<file path="src/rtl/uc_seq.sv">
// ============================================================================
//  Module   : uc_seq
//  Brief    : Sequenced control unit: Mealy decode plus IDLE/HALT/WAIT control
//  Revision : 1.0  initial release
// ============================================================================
`default_nettype none

module uc_seq #(
    parameter int WAIT_CYCLES = 4,
    parameter int CNT_W       = 8
) (
    input  logic       clk,
    input  logic       reset,
    input  logic [5:0] Opcode,
    input  logic       zero,
    input  logic       run,
    output logic       s_inc,
    output logic       s_inm,
    output logic       we,
    output logic       wez,
    output logic [2:0] ALUOp,
    output logic       pc_en,
    output logic       halted,
    output logic       illegal
);

    typedef enum logic [1:0] {
        IDLE   = 2'd0,
        RUN    = 2'd1,
        STALL  = 2'd2,
        HALTED = 2'd3
    } state_t;

    // The WAIT's own RUN cycle and the final STALL cycle both count toward
    // the total, hence the load value of WAIT_CYCLES-2.
    localparam logic [CNT_W-1:0] c_cnt_load = CNT_W'(WAIT_CYCLES - 2);

    state_t           state_q, state_d;
    logic [CNT_W-1:0] cnt_q, cnt_d;
    logic             illegal_q, illegal_d;

    always_comb begin
        state_d   = state_q;
        cnt_d     = cnt_q;
        illegal_d = illegal_q;
        s_inc     = 1'b1;
        s_inm     = 1'b0;
        we        = 1'b0;
        wez       = 1'b0;
        ALUOp     = 3'b000;
        pc_en     = 1'b0;

        case (state_q)
            IDLE: begin
                if (run) state_d = RUN;
            end
            RUN: begin
                pc_en = 1'b1;
                case (Opcode[5:3])
                    3'b000: begin
                        if (Opcode[2:0] == 3'b001) begin
                            pc_en   = 1'b0;
                            state_d = HALTED;
                        end else if (Opcode[2:0] == 3'b010 && WAIT_CYCLES > 1) begin
                            pc_en   = 1'b0;
                            cnt_d   = c_cnt_load;
                            state_d = STALL;
                        end
                    end
                    3'b001: begin
                        s_inm = 1'b1;
                        we    = 1'b1;
                    end
                    3'b010, 3'b011: begin
                        ALUOp = Opcode[2:0];
                        we    = 1'b1;
                        wez   = 1'b1;
                    end
                    3'b100: s_inc = 1'b0;
                    3'b101: s_inc = ~zero;
                    3'b110: s_inc = zero;
                    default: illegal_d = 1'b1;
                endcase
            end
            STALL: begin
                if (cnt_q != '0) begin
                    cnt_d = cnt_q - 1'b1;
                end else begin
                    pc_en   = 1'b1;
                    state_d = RUN;
                end
            end
            HALTED: begin
                if (run) begin
                    pc_en   = 1'b1;
                    state_d = RUN;
                end
            end
            default: state_d = IDLE;
        endcase

        if (reset) begin
            state_d   = IDLE;
            cnt_d     = '0;
            illegal_d = 1'b0;
            s_inc     = 1'b1;
            s_inm     = 1'b0;
            we        = 1'b0;
            wez       = 1'b0;
            ALUOp     = 3'b000;
            pc_en     = 1'b0;
        end
    end

    always_ff @(posedge clk) begin
        state_q   <= state_d;
        cnt_q     <= cnt_d;
        illegal_q <= illegal_d;
    end

    assign halted  = (state_q == HALTED);
    assign illegal = illegal_q;

endmodule

`default_nettype wire

</file>
<file path="config.mk">
export PLATFORM = asap7
export DESIGN_NAME = uc_seq
export DESIGN_NICKNAME = d
export VERILOG_FILES = /design/src/rtl/uc_seq.sv
export SDC_FILE = /design/constraint.sdc
export NUM_CORES = 1
export LEC_CHECK = 0
export CORE_UTILIZATION = 55
export CORNER = TC
export CTS_BUF_LIST = BUFx16f_ASAP7_75t_R
export DETAILED_ROUTE_END_ITERATION = 12
export DONT_BUFFER_PORTS = 1
export PLACE_DENSITY = 0.73
export SLEW_MARGIN = 10
export SYNTH_ARGS = -nofsm -noshare
export SYNTH_HDL_FRONTEND = slang
export SYNTH_SLANG_ARGS = --single-unit
</file>
<file path="constraint.sdc">
# times in ps, capacitances in fF
create_clock -name clk -period 410 [get_ports clk]
set_input_delay 82 -clock clk [delete_from_list [all_inputs] [get_ports clk]]
set_output_delay 82 -clock clk [all_outputs]
set_load 2 [all_outputs]
</file>
==> results of run 1 <==
[final timing paths]
check | end | startpoint | cells after the start
worst max register to register | cnt_q[1]$_SDFFE_PP0P_ | state_q[1]$_SDFFE_PP0P_ | 4
worst min-delay path | cnt_q[7]$_SDFFE_PP0P_ | reset | 1
worst min register to register | cnt_q[7]$_SDFFE_PP0P_ | cnt_q[7]$_SDFFE_PP0P_ | 1
worst max-delay path | we | state_q[0]$_SDFFE_PP0P_ | 4
[cell families (layout without fill, tap and decap cells)]
kind of cell	Yosys count	after routing
compound gates	23	23
simple gates	40	40
xor+xnor	1	1
buf+inv	13	14
flops	11	11
[metal layers]
layer | track usage, % | share of wire [%]
M3 | 10.9 | 41
M6 | 0 | 0
M4 | 2.97 | 9.1
M5 | 3.85 | 8.2
M7 | 0 | 0
M2 | 14.7 | 41
[final cells by class]
cell class	count	area [um2]	share of cell area (%)
Multi-Input combinational cell	64	7.54	57.3
Sequential cell	11	3.21	24.4
Clock buffer	3	0.962	7.32
Tap cell	32	0.933	7.10
Inverter	10	0.452	3.44
Clock inverter	1	0.0583	0.443
[power by group through the flow]
stage	combinational, mW	sequential (mW)	clock, mW
5_1_grt	0.00772	0.0338	0.0690
3_3_place_gp	0.00732	0.0343	0
4_1_cts	0.00740	0.0338	0.0674
6_report	0.00741	0.0338	0.0669
3_5_place_dp	0.00734	0.0344	0
2_1_floorplan	0.00856	0.0337	0
[state kept, by name (all words and copies together) (netlist names)]
name and count:
cnt_q 8, illegal 1, state_q 2
[worst max-delay path: stages (launching register included)]
cell	delay, ps
DFFHQNx1	77
INVx1	40
AND4x1	51
AND3x2	39
OR2x2	25
[layout by cell type, fill, tap and decap left out, drive strengths merged, types with 2 or more instances in the layout]
master / n
OA211: 4
AND5: 2
NAND2: 5
DFFHQN: 11
AND4: 3
OR3: 8
BUF: 3
AND2: 6
AOI221: 5
OAI21: 2
OA22: 2
OA21: 4
INV: 11
AND3: 7
AOI21: 2
NOR2: 2
OR2: 4
==> key figures, run 1 <==
Global routing
  – Vias in the first global route: 802
  – Pin count of the biggest net entering global routing: 13
  – Global-route wire length before repair: 349 um
  – GRT Total Usage: 6.54%
  – Grt ovf: 0

Worst setup path
  – Req. time, crit path: 328 ps
  – Setup slack, reg-to-reg: 173 ps
  – Crit path max fanout: 9
  – Worst Setup End Kind: output port
  – Worst EP arrival: 268 ps
  – Crit Path Category: reg -> out
  – Critical path startpoint category: flip-flop

STA
  – Rel. slew slack: 76.4%
  – Actual slew at the worst max-slew pin: 75.5 ps
  – Setup violators final: 0
  – Final worst-path cycle share: 85.4%
  – Final hold vios: 0
  – RSZ-0062 raised after global routing: no
  – Final setup TNS: 0 ps
  – Tmin final: 350 ps
  – Fin. max-slew vios: 0
  – Worst hold slack: 43.8 ps
  – Final worst slack: 59.7 ps
  – Worst Skew: 1.16 ps
  – Max Freq: 2.85 GHz

Cells and area
  – Area Overhead vs Synth: 14.0%
  – Filler instances: 103
  – Share of layout cells above drive strength 1: 33.7%
  – Nets: 100
  – Post-Layout Cell Count: 121
  – N_diodes: 0
  – Cell area after layout: 13.2 um2
  – Core Util, Final: 67.1%

Clock tree
  – H-tree levels: 1
  – Post-CTS setup buffers: 0
  – Hold Buf Count CTS: 0
  – Worst-Skew Late Latency: 35 ps
  – Clock tree root buffer cell: BUFx16f
  – Number of gates resized after cts: 0
  – Clock transition at path regs: 8 ps
  – CTS max path bufs: 2
  – CTS buffer count: 3
  – Sink Count: 11
  – TritonCTS clock tree: built

Synth
  – Post-synthesis compound-gate area fraction: 28.6%
  – Mapped Avg Cell Area: 0.131 um2
  – Most frequent cell after synthesis: DFFHQNx1
  – #FFs+latches synth: 11
  – XOR/XNOR Fraction of Synth Area: 1.39%
  – Synth warn: 1
  – Syn Inst Count: 88
  – Number of unique standard cell types used by synthesis: 29
  – Simple-Gate Fraction of Synth Area: 35.4%
  – Synth top area share: 27.8%
  – Top cells by count, synth: DFFHQNx1 (11), INVx1 (9), OR3x1 (8)
  – Ys async rst share: 0%
  – Dominant combinational cell family by area after synthesis: simple AND/OR/NAND/NOR gates
  – Post-synth net total: 98
  – Post-synth top flop: DFFHQNx1
  – Synth top area cells: DFFHQNx1 (28%), AOI221x1 (8.8%), OR3x1 (6.1%)
  – Post-synth top area cell: DFFHQNx1
  – Synth Cell Area: 11.5 um2
  – Adder-cell share of the synthesized area: 0%
  – Seq/Total Area, Yosys: 27.8%

Pwr
  – Total Power: 108 uW
  – Psw: 20.5 uW
  – Maximum vdd drop: 4.48 mV
  – Seq pwr share: 31.3%
  – PwrDens: 8220 mW/mm2
  – Combinational share of power: 6.9%
  – Leak Pwr: 11.8 nW
  – Clock Power Share: 61.9%
  – Internal Power: 87.5 uW
  – Sw Share: 19.0%

Flow run
  – Max cap viols: 0

Routing
  – Vias per cell: 6.86
  – Detail Route M4 WL: 19 um
  – Total wire length: 208 um
  – Routed Antenna Nets: 0
  – Pre-antenna DRT Iters: 3
  – Via count: 830
  – DRT iter0 DRCs: 20
  – DR WL M3: 86 um
  – Wire length on M2: 85 um
  – DR DRC count: 0
  – Routed wire per std cell: 1.72 um

Placed design
  – Placed instance area: 12.1 um2
  – Pre-CTS WS: 101 ps
  – Routability congestion estimate: 0.504
  – # port buffers: 0
  – Post-Place Cells: 117
  – DP HPWL: 161 um

Die
  – Ports: 20
  – Die Wd: 6.58 um
  – Die area: 43.3 um2
  – Core region area: 19.6 um2
  – FP Rows: 16
  – Starting Density: 58.9%
  – Die Y: 6.58 um

Outcome
  – Status: finished clean

Hold path
  – Hold WC Path Type: in -> reg
Power figures use the tool's default switching activity.
==> inputs of run 2 (changes only) <==
- PLACE_DENSITY: 0.73 -> 0.84
==> key figures, run 2 (synthesis results as in run 1) <==
Outcome
  – Status: finished clean (unchanged)

Cells and area
  – Core Util, Final: 67.0% (was 67.1%)
  – Commonest non-fill, non-tap cell in the layout: DFFHQNx1 (unchanged)
  – Multi-input logic area: 7.54 um2 (unchanged)
  – Share of layout cells above drive strength 1: 32.6% (was 33.7%)
  – Filler instances: 102 (was 103)
  – Area Overhead vs Synth: 13.9% (was 14.0%)
  – Largest Register: cnt_q (unchanged)
  – Largest register FFs: 8 (unchanged)
  – N_diodes: 0 (unchanged)
  – Most frequent cells in the layout: DFFHQNx1 (11), INVx1 (10), OR3x1 (8), AND2x2 (6), AND3x1 (6) (was DFFHQNx1 (11), INVx1 (9), OR3x1 (8), AND2x2 (6), AND3x1 (6))
  – FF+latch area: 3.21 um2 (unchanged)
  – Nets: 100 (unchanged)

Pwr
  – Internal Power: 87.4 uW (was 87.5 uW)
  – Clock Power Share: 61.7% (was 61.9%)
  – Sw Share: 18.7% (was 19.0%)
  – Psw: 20.1 uW (was 20.5 uW)
  – Maximum vdd drop: 3.95 mV (was 4.48 mV)
  – PwrDens: 8180 mW/mm2 (was 8220 mW/mm2)
  – Seq pwr share: 31.5% (was 31.3%)
  – Leak Pwr: 11.8 nW (about the same)
  – Combinational share of power: 6.8% (was 6.9%)

Clock tree
  – CTS buffer count: 3 (unchanged)
  – Hold Buf Count CTS: 0 (unchanged)
  – TritonCTS clock tree: built (unchanged)
  – Clock transition at path regs: 8 ps (about the same)
  – Post-CTS setup buffers: 0 (unchanged)
  – H-tree levels: 1 (unchanged)
  – Number of gates resized after cts: 0 (unchanged)
  – Sink Count: 11 (unchanged)
  – Worst-Skew Late Latency: 35 ps (about the same)
  – CTS max path bufs: 2 (unchanged)
  – Clock tree root buffer cell: BUFx16f (unchanged)

Routing
  – Pre-antenna DRT Iters: 2 (was 3)
  – DR DRC count: 0 (unchanged)
  – Detail Route M4 WL: 20 um (was 19 um)
  – Via count: 855 (was 830)
  – Total wire length: 208 um (unchanged)
  – DRT iter0 DRCs: 14 (was 20)
  – Vias per cell: 7.07 (was 6.86)
  – Max layer used: M5 (unchanged)
  – Routed Antenna Nets: 0 (unchanged)
  – Routed wire per std cell: 1.72 um (unchanged)
  – Wire length on M2: 75 um (was 85 um)
  – DR WL M3: 96 um (was 86 um)

Worst setup path
  – Req. time, crit path: 328 ps (about the same)
  – Worst EP arrival: 265 ps (was 268 ps)
  – Setup crit end: we (unchanged)
  – Worst Setup End Kind: output port (unchanged)
  – Crit Path Category: reg -> out (unchanged)
  – Critical path startpoint category: flip-flop (unchanged)
  – Reg2reg start: state_q[1]$_SDFFE_PP0P_ (unchanged)
  – Setup crit start: state_q[0]$_SDFFE_PP0P_ (unchanged)
  – Crit path max fanout: 9 (unchanged)
  – Worst r2r dst: cnt_q[3]$_SDFFE_PP0P_ (was cnt_q[1]$_SDFFE_PP0P_)
  – Setup slack, reg-to-reg: 175 ps (was 173 ps)
  – R2R depth: 4 (unchanged)

Flow run
  – Max cap viols: 0 (unchanged)

Die
  – Die Y: 6.58 um (unchanged)
  – Ports: 20 (unchanged)
  – FP Rows: 16 (unchanged)
  – Core region area: 19.6 um2 (unchanged)
  – Starting Density: 58.9% (unchanged)
  – Die Wd: 6.58 um (unchanged)
  – Die area: 43.3 um2 (unchanged)

STA
  – Setup violators final: 0 (unchanged)
  – Fin. max-slew vios: 0 (unchanged)
  – Worst hold slack: 42.2 ps (was 43.8 ps)
  – Tmin final: 347 ps (was 350 ps)
  – RSZ-0062 raised after global routing: no (unchanged)
  – Actual slew at the worst max-slew pin: 75.3 ps (was 75.5 ps)
  – Final setup TNS: 0 ps (unchanged)
  – Final hold vios: 0 (unchanged)
  – Worst Skew: 1.07 ps (was 1.16 ps)
  – Final worst-path cycle share: 84.6% (was 85.4%)
  – Rel. slew slack: 76.5% (was 76.4%)
  – Max Freq: 2.88 GHz (was 2.85 GHz)

Global routing
  – Global-route wire length before repair: 349 um (unchanged)
  – Pin count of the biggest net entering global routing: 13 (unchanged)
  – GRT Total Usage: 6.42% (was 6.54%)
  – Vias in the first global route: 813 (was 802)
  – Grt ovf: 0 (unchanged)

Placed design
  – # port buffers: 0 (unchanged)
  – DP HPWL: 155 um (was 161 um)
  – Routability congestion estimate: 0.460 (was 0.504)

Hold path
  – Hold WC Path Type: in -> reg (unchanged)
run 2: cell types whose count changed in the layout (fill, tap and decap cells not counted):
cell / delta
INVx1: +1
INVx2: -1
run 2: worst max-delay path: stages, from the launching register on:
cell and delay [ps]:
DFFHQNx1 77, INVx1 39, AND4x1 49, AND3x2 38, OR2x2 25
run 2: metrics by stage:
step	setup WS (ps)	cells	power, mW	area, um2
after global routing	54.6	121	0.110	13.1
final	62.9	121	0.107	13.1
after detailed placement	104	117	0.0417	12.1
after floorplan	117	88	0.0423	11.5
after global placement	108	117	0.0416	12.1
after CTS	65.0	121	0.108	13.1
run 2: layout make-up:
class	count	share of cell area (%)
Clock buffer	3	7.33
Inverter	10	3.44
Sequential cell	11	24.4
Multi-Input combinational cell	64	57.4
Tap cell	32	7.10
Clock inverter	1	0.333
run 2: how the worst min path moves through the flow:
stage	slack (ps)	cells past startpoint	startpoint	endpoint
floorplan	59	1	cnt_q[7]$_SDFFE_PP0P_	cnt_q[7]$_SDFFE_PP0P_
global placement	63	1	cnt_q[4]$_SDFFE_PP0P_	cnt_q[4]$_SDFFE_PP0P_
detailed placement	63	1	cnt_q[4]$_SDFFE_PP0P_	cnt_q[4]$_SDFFE_PP0P_
CTS	42	1	reset	cnt_q[7]$_SDFFE_PP0P_
global route	44	1	reset	cnt_q[7]$_SDFFE_PP0P_
finish	42	1	reset	cnt_q[7]$_SDFFE_PP0P_
run 2: per-layer routing:
| metal | vias to the layer above | global-route usage [%] |
|---|---|---|
| M1 | 327 | - |
| M2 | 439 | 14.4 |
| M3 | 67 | 12.3 |
| M4 | 22 | 1.68 |
| M5 | 0 | 3.04 |
| M6 | 0 | 0 |
| M7 | - | 0 |
run 2: power by group through the flow:
stage / registers (mW) / logic (mW) / clock network [mW]
2_1_floorplan: 0.0337 / 0.00856 / 0
3_3_place_gp: 0.0343 / 0.00726 / 0
3_5_place_dp: 0.0344 / 0.00731 / 0
4_1_cts: 0.0338 / 0.00734 / 0.0669
5_1_grt: 0.0338 / 0.00768 / 0.0683
6_report: 0.0338 / 0.00733 / 0.0663
==> inputs of run 3 (changes only) <==
- PLACE_DENSITY: 0.84 -> 0.87
- clock period: 410 -> 290 ps (I/O delays scaled with it)
==> key figures, run 3 (synthesis results as in run 1) <==
Cells and area
  – Nets: 106 (was 100)
  – Largest register FFs: 8 (unchanged)
  – N_diodes: 0 (unchanged)
  – Largest Register: cnt_q (unchanged)
  – Most frequent cells in the layout: DFFHQNx1 (11), INVx1 (10), OR3x1 (8) (was DFFHQNx1 (11), INVx1 (10), OR3x1 (8), AND2x2 (6), AND3x1 (6))
  – Filler instances: 92 (was 102)
  – Area Overhead vs Synth: 18.5% (was 13.9%)
  – Share of layout cells above drive strength 1: 36.8% (was 32.6%)
  – Commonest non-fill, non-tap cell in the layout: DFFHQNx1 (unchanged)

Clock tree
  – Clock transition at path regs: 8 ps (about the same)
  – Worst-Skew Late Latency: 35 ps (about the same)
  – Sink Count: 11 (unchanged)
  – Clock tree root buffer cell: BUFx16f (unchanged)
  – Post-CTS setup buffers: 0 (unchanged)
  – CTS max path bufs: 2 (unchanged)
  – H-tree levels: 1 (unchanged)
  – CTS buffer count: 3 (unchanged)
  – TritonCTS clock tree: built (unchanged)
  – Hold Buf Count CTS: 0 (unchanged)
  – Number of gates resized after cts: 0 (unchanged)

STA
  – Worst Skew: 1.17 ps (was 1.07 ps)
  – Fin. max-slew vios: 0 (unchanged)
  – Final worst-path cycle share: 98.0%
  – Final setup TNS: 0 ps (unchanged)
  – RSZ-0062 raised after global routing: no (unchanged)
  – Final hold vios: 0 (unchanged)
  – Setup violators final: 0 (unchanged)
  – Tmin final: 284 ps
  – Rel. slew slack: 78.7% (was 76.5%)
  – Max Freq: 3.52 GHz
  – Actual slew at the worst max-slew pin: 68.2 ps (was 75.3 ps)

Routing
  – DRT iter0 DRCs: 23 (was 14)
  – DR WL M3: 103 um (was 96 um)
  – Via count: 859 (was 855)
  – Routed wire per std cell: 1.72 um (about the same)
  – Vias per cell: 6.76 (was 7.07)
  – Detail Route M4 WL: 17 um (was 20 um)
  – Routed Antenna Nets: 0 (unchanged)
  – Pre-antenna DRT Iters: 2 (unchanged)
  – Total wire length: 219 um (was 208 um)
  – DR DRC count: 0 (unchanged)
  – Wire length on M2: 76 um (was 75 um)

Pwr
  – Maximum vdd drop: 4.81 mV (was 3.95 mV)
  – PwrDens: 11200 mW/mm2 (was 8180 mW/mm2)
  – Total Power: 153 uW (was 107 uW)
  – Clock Power Share: 61.5% (was 61.7%)
  – Internal Power: 124 uW (was 87.4 uW)
  – Combinational share of power: 7.7% (was 6.8%)
  – Psw: 28.6 uW (was 20.1 uW)
  – Sw Share: 18.7% (about the same)
  – Seq pwr share: 30.8% (was 31.5%)
  – Leak Pwr: 12.9 nW (was 11.8 nW)

Flow run
  – Max cap viols: 0 (unchanged)

Die
  – Die Y: 6.58 um (unchanged)
  – Ports: 20 (unchanged)
  – Core region area: 19.6 um2 (unchanged)
  – Starting Density: 58.9% (unchanged)
  – Die Wd: 6.58 um (unchanged)
  – Die area: 43.3 um2 (unchanged)
  – FP Rows: 16 (unchanged)

Global routing
  – Grt ovf: 0 (unchanged)
  – Pin count of the biggest net entering global routing: 13 (unchanged)
  – Layer with the highest usage: M3 (was M2)
  – Routing usage on M4: 2.87% (was 1.68%)
  – GR Layer Usage M2: 13.0% (was 14.4%)
  – Global routing usage on M3: 13.5% (was 12.3%)
  – Global-route wire length before repair: 369 um (was 349 um)
  – GRT Total Usage: 6.88% (was 6.42%)
  – Vias in the first global route: 829 (was 813)

Worst setup path
  – Worst EP arrival: 226 ps (was 265 ps)
  – Worst Setup End Kind: output port (unchanged)
  – Req. time, crit path: 232 ps (was 328 ps)
  – Crit path max fanout: 8 (was 9)
  – Critical path startpoint category: flip-flop (unchanged)
  – Crit Path Category: reg -> out (unchanged)

Placed design
  – Routability congestion estimate: 0.470 (was 0.460)
  – DP HPWL: 166 um (was 155 um)
  – # port buffers: 0 (unchanged)

Hold path
  – Hold WC Path Type: in -> reg (unchanged)

Outcome
  – Status: finished clean (unchanged)
## run 3: changes by cell type in the layout (fill, tap and decap cells not counted)
cell / delta
BUFx3: +6
## run 3: area by class of cell
class	instances	area [um2]	area share, %
clock buffer	3	0.962	7.04
clock inverter	1	0.0437	0.320
inverter	10	0.452	3.31
multi-input combinational	64	7.54	55.2
sequential	11	3.21	23.5
tap	32	0.933	6.83
timing repair buffer	6	0.525	3.84
## run 3: per-stage QoR
step | std cells | setup WS (ps) | hold WS [ps] | util, % | cell area (um2)
2_1_floorplan | 88 | 35.7 | 59.0 | - | 11.5
4_1_cts | 124 | 5.16 | 18.3 | 68.4 | 13.4
5_1_grt | 127 | 0.520 | 18.0 | 69.7 | 13.7
3_5_place_dp | 120 | 41.2 | 55.7 | 63.2 | 12.4
6_report | 127 | 5.66 | 19.6 | 69.7 | 13.7
3_3_place_gp | 120 | 41.4 | 56.1 | 63.2 | 12.4
## run 3: critical path: stages (launching register included)
cell	delay, ps
DFFHQNx1	76
AND4x1	55
AND2x2	33
OR2x2	26
## run 3: per-layer routing
metal	vias up	share of wire, %
M2	450	35
M1	339	-
M5	0	9.6
M6	0	0
M3	48	47
M7	-	0
M4	22	7.8
## run 3: worst paths after layout
kind | from | endpoint | slack [ps] | cells past startpoint
worst min-delay path | reset | cnt_q[7]$_SDFFE_PP0P_ | 20 | 1
worst min register to register | cnt_q[7]$_SDFFE_PP0P_ | cnt_q[7]$_SDFFE_PP0P_ | 62 | 1
worst max register to register | state_q[1]$_SDFFE_PP0P_ | cnt_q[3]$_SDFFE_PP0P_ | 49 | 5
worst max-delay path | state_q[1]$_SDFFE_PP0P_ | we | 6 | 3
## run 3: power by group through the flow
| stage | logic, mW | registers [mW] | clock network (mW) |
|---|---|---|---|
| finish | 0.0117 | 0.0471 | 0.0939 |
| global route | 0.0123 | 0.0471 | 0.0969 |
| CTS | 0.0117 | 0.0471 | 0.0946 |
| detailed placement | 0.0117 | 0.0479 | 0 |
| global placement | 0.0115 | 0.0479 | 0 |
| floorplan | 0.0121 | 0.0477 | 0 |
